File: config.mk
export PLATFORM = asap7
export DESIGN_NAME = div_seq_param_flat
export DESIGN_NICKNAME = d
export VERILOG_FILES = /design/src/rtl/div_seq_param_if.sv /design/src/rtl/div_seq_param.sv /design/src/flat_wrapper.sv
export SDC_FILE = /design/constraint.sdc
export NUM_CORES = 1
export LEC_CHECK = 0
export BUFFER_PORTS_ARGS = -buffer_cell BUFx4_ASAP7_75t_R
export CORE_MARGIN = 1
export CORE_UTILIZATION = 30
export CORNER = TC
export CTS_CLUSTER_DIAMETER = 40
export DETAILED_ROUTE_END_ITERATION = 6
export PLACE_DENSITY = 0.59
export SLEW_MARGIN = 20
export SYNTH_ARGS = -nofsm -noshare
export SYNTH_HDL_FRONTEND = slang
export SYNTH_SLANG_ARGS = --single-unit
File: constraint.sdc
# times in ps, capacitances in fF
create_clock -name CLK -period 620 [get_ports CLK]
set_clock_uncertainty 10 [all_clocks]
set_input_delay 124 -clock CLK [delete_from_list [all_inputs] [get_ports CLK]]
set_output_delay 124 -clock CLK [all_outputs]
set_load 1 [all_outputs]
File: src/rtl/div_seq_param_if.sv
// Divider request/result bundle shared between the execution-stage control and the divider.
interface div_seq_param_if #(
  parameter int unsigned WIDTH = 32
);
  logic             DIV_START;
  logic             DIV_ABORT;
  logic             SIGNED;
  logic [WIDTH-1:0] DIVIDEND;
  logic [WIDTH-1:0] DIVISOR;
  logic [WIDTH-1:0] QUOTIENT;
  logic [WIDTH-1:0] REMAINDER;
  logic             ready;
  logic             div_busy;
  logic             divide_zero;

  modport master (
    output DIV_START, DIV_ABORT, SIGNED, DIVIDEND, DIVISOR,
    input  QUOTIENT, REMAINDER, ready, div_busy, divide_zero
  );

  modport slave (
    input  DIV_START, DIV_ABORT, SIGNED, DIVIDEND, DIVISOR,
    output QUOTIENT, REMAINDER, ready, div_busy, divide_zero
  );
endinterface

File: src/rtl/div_seq_param.sv
// Multi-cycle restoring divider (DIV/DIVU) with zero-divisor and signed-overflow fast paths
// and an abort that kills an in-flight operation without disturbing the held results.
module div_seq_param #(
  parameter int unsigned WIDTH = 32
) (
  input logic            CLK,
  input logic            RST,
  div_seq_param_if.slave div_if
);

  localparam int unsigned CNT_W = $clog2(WIDTH + 1);

  typedef enum logic [1:0] {S_IDLE, S_CALC, S_FIX, S_DONE} state_t;

  state_t           r_state;
  state_t           w_state_nxt;
  logic [CNT_W-1:0] r_cnt;
  logic [WIDTH-1:0] r_dvd;
  logic [WIDTH-1:0] r_dsr;
  logic [WIDTH-1:0] r_p;
  logic [WIDTH-1:0] r_q;
  logic [WIDTH-1:0] r_r;
  logic             r_neg_q;
  logic             r_neg_r;
  logic             r_zero;
  logic             r_ovf;
  logic             r_ready;
  logic             r_busy;
  logic             r_dz;

  logic             w_start;
  logic             w_finish;
  logic             w_kill;
  logic             w_div_zero;
  logic             w_ovf;
  logic             w_qbit;
  logic [WIDTH-1:0] w_min_neg;
  logic [WIDTH-1:0] w_abs_a;
  logic [WIDTH-1:0] w_abs_b;
  logic [WIDTH-1:0] w_rem_nxt;
  logic [WIDTH:0]   w_shift;
  logic [WIDTH:0]   w_trial;

  // Operand classification and magnitudes; min-negative maps onto its own unsigned magnitude.
  assign w_min_neg  = {1'b1, {(WIDTH-1){1'b0}}};
  assign w_div_zero = (div_if.DIVISOR == '0);
  assign w_ovf      = div_if.SIGNED && (div_if.DIVIDEND == w_min_neg) && (div_if.DIVISOR == '1);
  assign w_abs_a    = (div_if.SIGNED && div_if.DIVIDEND[WIDTH-1]) ? -div_if.DIVIDEND : div_if.DIVIDEND;
  assign w_abs_b    = (div_if.SIGNED && div_if.DIVISOR[WIDTH-1])  ? -div_if.DIVISOR  : div_if.DIVISOR;

  // One restoring step: the stored remainder is always below the divisor, so WIDTH bits hold it
  // and only the shifted partial remainder needs the extra bit.
  assign w_shift   = {r_p, r_dvd[WIDTH-1]};
  assign w_trial   = w_shift - {1'b0, r_dsr};
  assign w_qbit    = ~w_trial[WIDTH];
  assign w_rem_nxt = w_qbit ? w_trial[WIDTH-1:0] : w_shift[WIDTH-1:0];

  always_ff @(posedge CLK or negedge RST) begin
    if (!RST) r_state <= S_IDLE;
    else      r_state <= w_state_nxt;
  end

  always_comb begin
    w_state_nxt = r_state;
    w_start     = 1'b0;
    w_finish    = 1'b0;
    w_kill      = 1'b0;
    case (r_state)
      S_IDLE, S_DONE: begin
        if (div_if.DIV_START && !div_if.DIV_ABORT) begin
          w_start     = 1'b1;
          w_state_nxt = (w_div_zero || w_ovf) ? S_FIX : S_CALC;
        end
      end
      S_CALC: begin
        if (div_if.DIV_ABORT) begin
          w_kill      = 1'b1;
          w_state_nxt = S_IDLE;
        end else if (r_cnt == CNT_W'(WIDTH - 1)) begin
          w_state_nxt = S_FIX;
        end
      end
      S_FIX: begin
        if (div_if.DIV_ABORT) begin
          w_kill      = 1'b1;
          w_state_nxt = S_IDLE;
        end else begin
          w_finish    = 1'b1;
          w_state_nxt = S_DONE;
        end
      end
      default: w_state_nxt = S_IDLE;
    endcase
  end

  // Datapath and result registers; results change only on a completed FIX.
  always_ff @(posedge CLK or negedge RST) begin
    if (!RST) begin
      r_cnt   <= '0;
      r_dvd   <= '0;
      r_dsr   <= '0;
      r_p     <= '0;
      r_q     <= '0;
      r_r     <= '0;
      r_neg_q <= 1'b0;
      r_neg_r <= 1'b0;
      r_zero  <= 1'b0;
      r_ovf   <= 1'b0;
      r_ready <= 1'b0;
      r_busy  <= 1'b0;
      r_dz    <= 1'b0;
    end else begin
      r_ready <= w_finish;
      if (w_start) begin
        r_cnt   <= '0;
        r_p     <= '0;
        r_neg_q <= div_if.SIGNED && (div_if.DIVIDEND[WIDTH-1] ^ div_if.DIVISOR[WIDTH-1]);
        r_neg_r <= div_if.SIGNED && div_if.DIVIDEND[WIDTH-1];
        r_dvd   <= w_div_zero ? div_if.DIVIDEND : w_abs_a;
        r_dsr   <= w_abs_b;
        r_zero  <= w_div_zero;
        r_ovf   <= !w_div_zero && w_ovf;
        r_busy  <= 1'b1;
      end else if (r_state == S_CALC) begin
        r_p   <= w_rem_nxt;
        r_dvd <= {r_dvd[WIDTH-2:0], w_qbit};
        r_cnt <= r_cnt + CNT_W'(1);
      end
      if (w_kill) r_busy <= 1'b0;
      if (w_finish) begin
        r_busy <= 1'b0;
        if (r_zero) begin
          r_q  <= '1;
          r_r  <= r_dvd;
          r_dz <= 1'b1;
        end else if (r_ovf) begin
          r_q  <= w_min_neg;
          r_r  <= '0;
          r_dz <= 1'b0;
        end else begin
          r_q  <= r_neg_q ? -r_dvd : r_dvd;
          r_r  <= r_neg_r ? -r_p : r_p;
          r_dz <= 1'b0;
        end
      end
    end
  end

  assign div_if.QUOTIENT    = r_q;
  assign div_if.REMAINDER   = r_r;
  assign div_if.ready       = r_ready;
  assign div_if.div_busy    = r_busy;
  assign div_if.divide_zero = r_dz;

endmodule

File: src/flat_wrapper.sv
// flat-port wrapper written by rule: the top's interface ports become plain ports
module div_seq_param_flat 
#(
  parameter int unsigned WIDTH = 32
)
  (CLK, RST, div_if_DIV_START, div_if_DIV_ABORT, div_if_SIGNED, div_if_DIVIDEND, div_if_DIVISOR, div_if_QUOTIENT, div_if_REMAINDER, div_if_ready, div_if_div_busy, div_if_divide_zero);
  div_seq_param_if #(.WIDTH(WIDTH)) div_if_i ();
  input logic CLK;
  input logic RST;
  input wire logic [$bits(div_if_i.DIV_START)-1:0] div_if_DIV_START;
  input wire logic [$bits(div_if_i.DIV_ABORT)-1:0] div_if_DIV_ABORT;
  input wire logic [$bits(div_if_i.SIGNED)-1:0] div_if_SIGNED;
  input wire logic [$bits(div_if_i.DIVIDEND)-1:0] div_if_DIVIDEND;
  input wire logic [$bits(div_if_i.DIVISOR)-1:0] div_if_DIVISOR;
  output wire logic [$bits(div_if_i.QUOTIENT)-1:0] div_if_QUOTIENT;
  output wire logic [$bits(div_if_i.REMAINDER)-1:0] div_if_REMAINDER;
  output wire logic [$bits(div_if_i.ready)-1:0] div_if_ready;
  output wire logic [$bits(div_if_i.div_busy)-1:0] div_if_div_busy;
  output wire logic [$bits(div_if_i.divide_zero)-1:0] div_if_divide_zero;
  assign div_if_i.DIV_START = div_if_DIV_START;
  assign div_if_i.DIV_ABORT = div_if_DIV_ABORT;
  assign div_if_i.SIGNED = div_if_SIGNED;
  assign div_if_i.DIVIDEND = div_if_DIVIDEND;
  assign div_if_i.DIVISOR = div_if_DIVISOR;
  assign div_if_QUOTIENT = div_if_i.QUOTIENT;
  assign div_if_REMAINDER = div_if_i.REMAINDER;
  assign div_if_ready = div_if_i.ready;
  assign div_if_div_busy = div_if_i.div_busy;
  assign div_if_divide_zero = div_if_i.divide_zero;
  div_seq_param #(.WIDTH(WIDTH)) u_core (.CLK(CLK), .RST(RST), .div_if(div_if_i));
endmodule
==> impl_metrics.tcl <==
set metrics [dict create \
    r2r-end "u_core.r_p[24]$_DFFE_PN0P_" \
    finalCriticalPeriod_ps 576 \
    drt_drc_violations_left 0 \
    die_height_um 28.1 \
    share_clk_of_total_power 0.136 \
    cts-hold-fix-buffers 0 \
    gr-usage-all-layers 0.0835 \
    hold_path_class "primary input to asynchronous set/reset pin" \
    max_freq_mhz 1740 \
    tightestPinTransition_ps 226 \
    share_of_synthesized_registers_carrying_an_async_set_or_reset 1.00 \
    synth.cell_area_um2 204 \
    crit_slowest_cell "DFFASRHQNx1_ASAP7_75t_R" \
    cts_resized 0 \
    final_antenna_net_count 0 \
    reg2reg_setup_slack_ps 44 \
    combinationalPowerShare 0.578 \
    rsz_0062_raised_after_global_routing "no" \
    cts_htree_levels 4 \
    layout.cell_area.non_filler_um2 236 \
    worstPathCellList "INVx1 > FAx1 > NAND2x1 > OA211x2 > OA211x2 > NOR2x1 > OAI21x1 > AND5x1 > OA21x2 > BUFx6f > NOR2x1 > AO32x1 > AO21x1" \
    grt_pass1_wl_um 8180 \
    cts_inserted_buffers 17 \
    num_vias 15500 \
    tritoncts_num_sinks 175 \
    slowest_delay_ps 61 \
    timing.final.hold_violations 0 \
    setup.worst_path.class "register to register" \
    floorplan.initialDensity 0.302 \
    tritoncts "built" \
    core-area_um2 675 \
    largest_net_degree_at_the_start_of_global_routing 113 \
    drt_first_pass_iters 6 \
    cp-start-kind "register" \
    final_net_count 1864 \
    synth_register_bits 175 \
    floorplan.die.width_um 28.1 \
    syn_avg_cell_area_um2 0.133 \
    worst-endpoint-required_ps 683 \
    placement_rows 96 \
    synth_cells 1534 \
    routed_wire_length_per_instance_um 2.69 \
    switching_share 0.394 \
    gp_routability_congestion 0.573 \
    mostFrequentLayoutCells "175 x DFFASRHQNx1_ASAP7_75t_R, 175 x TIEHIx1_ASAP7_75t_R, 148 x XNOR2x2_ASAP7_75t_R" \
    path_clk_slew_ps 15 \
    drt-initial-drc-count 327 \
    finalHoldWorstSlack_ps 41.2 \
    r2r-start "u_core.r_p[0]$_DFFE_PN0P_" \
    totalNegativeSetupSlack_ps 0 \
    setup_violations 0 \
    synth_cell_type_count 41 \
    hpwlAfterDp_um 4230 \
    final_min_period_over_clock_period 0.929 \
    drive_above_1_share 0.373 \
    p_leak_nw 175 \
    cellPowerDensity_mw_per_mm2 11800 \
    synth_warnings 1 \
    synth_ff_type "DFFASRHQNx1_ASAP7_75t_R" \
    synth-seq-area-share 0.326 \
    total_internal_power_mw 1.68 \
    cts_setup_buffers 0 \
    n_antenna_cell 0 \
    detail_route.wirelength_um 5520 \
    number_of_port_buffers 135 \
    pwr-share-seq 0.286 \
    ios 136 \
    outcome "complete, no violations" \
    dieArea_um2 787 \
    cp-end-kind "register" \
    ff2ff_path_depth 13 \
    final-max-slew-violation-count 0 \
    slew-limit-headroom 0.293 \
    later_pin_clock_latency_in_the_skew_report_ps 88 \
    cap_violations 0 \
    clk_path_buf_depth 2 \
    grt_overflow_total 0 \
    finish.utilization 0.350 \
    critical_path.max_fanout 20 \
    critPathArrivalTime_ps 639 \
    vias_per_cell 7.57 \
    irDropWorstVdd_v 0.00347 \
    cts.root.buffer_cell "BUFx8_ASAP7_75t_R" \
    grt_pass1_vias 13900 \
    switchingPower_mw 1.09 \
    layout-area-overhead-vs-synth_pct 15.8 \
    area_post_placement_um2 227 \
]
==> metrics by stage <==
stage,std cells,power (mW),setup WS [ps]
global placement,2015,2.39,12.5
detailed placement,2015,2.40,9.70
floorplan,1708,2.09,12.8
finish,2047,2.78,44.0
CTS,2046,2.78,52.4
global route,2047,2.88,29.4
==> how the worst max path moves through the flow <==
stage                                   endpoint                 startpoint  depth (start not counted)  slack, ps
floorplan           u_core.r_dvd[13]$_DFFE_PN0P_          div_if_DIVISOR[4]                         12         13
global placement    u_core.r_dvd[10]$_DFFE_PN0P_          div_if_DIVISOR[3]                         12         13
detailed placement  u_core.r_dvd[10]$_DFFE_PN0P_          div_if_DIVISOR[3]                         12         10
CTS                   u_core.r_p[24]$_DFFE_PN0P_  u_core.r_p[0]$_DFFE_PN0P_                         13         52
global route          u_core.r_p[24]$_DFFE_PN0P_  u_core.r_p[0]$_DFFE_PN0P_                         13         29
finish                u_core.r_p[24]$_DFFE_PN0P_  u_core.r_p[0]$_DFFE_PN0P_                         13         44
==> cells by family after synthesis <==
family                   synth area share
XOR/XNOR                            0.152
flip-flops                          0.326
AO/OA/AOI/OAI                       0.244
AND/OR/NAND/NOR                     0.202
other                            0.000215
adder cells (fa/ha/maj)            0.0107
buffers and inverters              0.0652
==> routing by layer <==
metal	routed length, um	global-route usage	up-vias	part of all wire
M1	-	-	5656	-
M7	0	0	-	0
M2	2310	0.210	8835	0.42
M5	176	0.0230	2	0.032
M3	2550	0.154	887	0.46
M4	475	0.0243	117	0.086
M6	0	0	0	0
==> cells in the mapped netlist, drive strengths merged (15+ instances only) <==
| master | n | share of area |
|---|---|---|
| AND4 | 16 | 0.0080 |
| AO21 | 139 | 0.060 |
| BUF | 95 | 0.035 |
| NOR2 | 33 | 0.014 |
| OR4 | 15 | 0.0075 |
| OR3 | 74 | 0.032 |
| XNOR2 | 148 | 0.12 |
| INV | 139 | 0.030 |
| AOI21 | 19 | 0.011 |
| OA211 | 40 | 0.023 |
| AND3 | 75 | 0.032 |
| OR2 | 22 | 0.0094 |
| DFFASRHQN | 175 | 0.33 |
| AO32 | 54 | 0.031 |
| MAJ | 15 | 0.0097 |
| OAI21 | 49 | 0.028 |
| OA21 | 117 | 0.059 |
| NAND2 | 121 | 0.052 |
| XOR2 | 45 | 0.035 |
| AND2 | 82 | 0.035 |
==> registers in the layout, indices dropped and copies added (netlist names), 2 cells and up <==
signal,cells
u_core.r_dvd,32
u_core.div_if.QUOTIENT,32
u_core.div_if.REMAINDER,32
u_core.r_p,32
u_core.r_dsr,32
u_core.r_state,2
u_core.r_cnt,6
==> final cells by class <==
class | count | area, um2
clock buffer | 21 | 6.09
multi-input combinational | 1124 | 124
timing repair buffer | 162 | 16.8
tie | 175 | 7.65
inverter | 139 | 6.09
sequential | 175 | 66.3
fill | 3271 | 439
tap | 241 | 7.03
clock inverter | 10 | 1.90
==> critical path: cells and delay by family, from the launching register on <==
family | cells | cell delay [ps]
and+or+nand+nor | 4 | 152
AOI/OAI and AO/OA | 6 | 218
buffers and inverters | 2 | 70
adders and majority gates | 1 | 42
DFF | 1 | 61
==> power by group through the flow <==
| stage | sequential [mW] | clock, mW | combinational, mW |
|---|---|---|---|
| floorplan | 0.701 | 0 | 1.39 |
| global placement | 0.795 | 0 | 1.59 |
| detailed placement | 0.797 | 0 | 1.60 |
| CTS | 0.790 | 0.382 | 1.61 |
| global route | 0.806 | 0.394 | 1.68 |
| finish | 0.793 | 0.378 | 1.61 |
No activity file was read; power rests on OpenSTA's default activity.
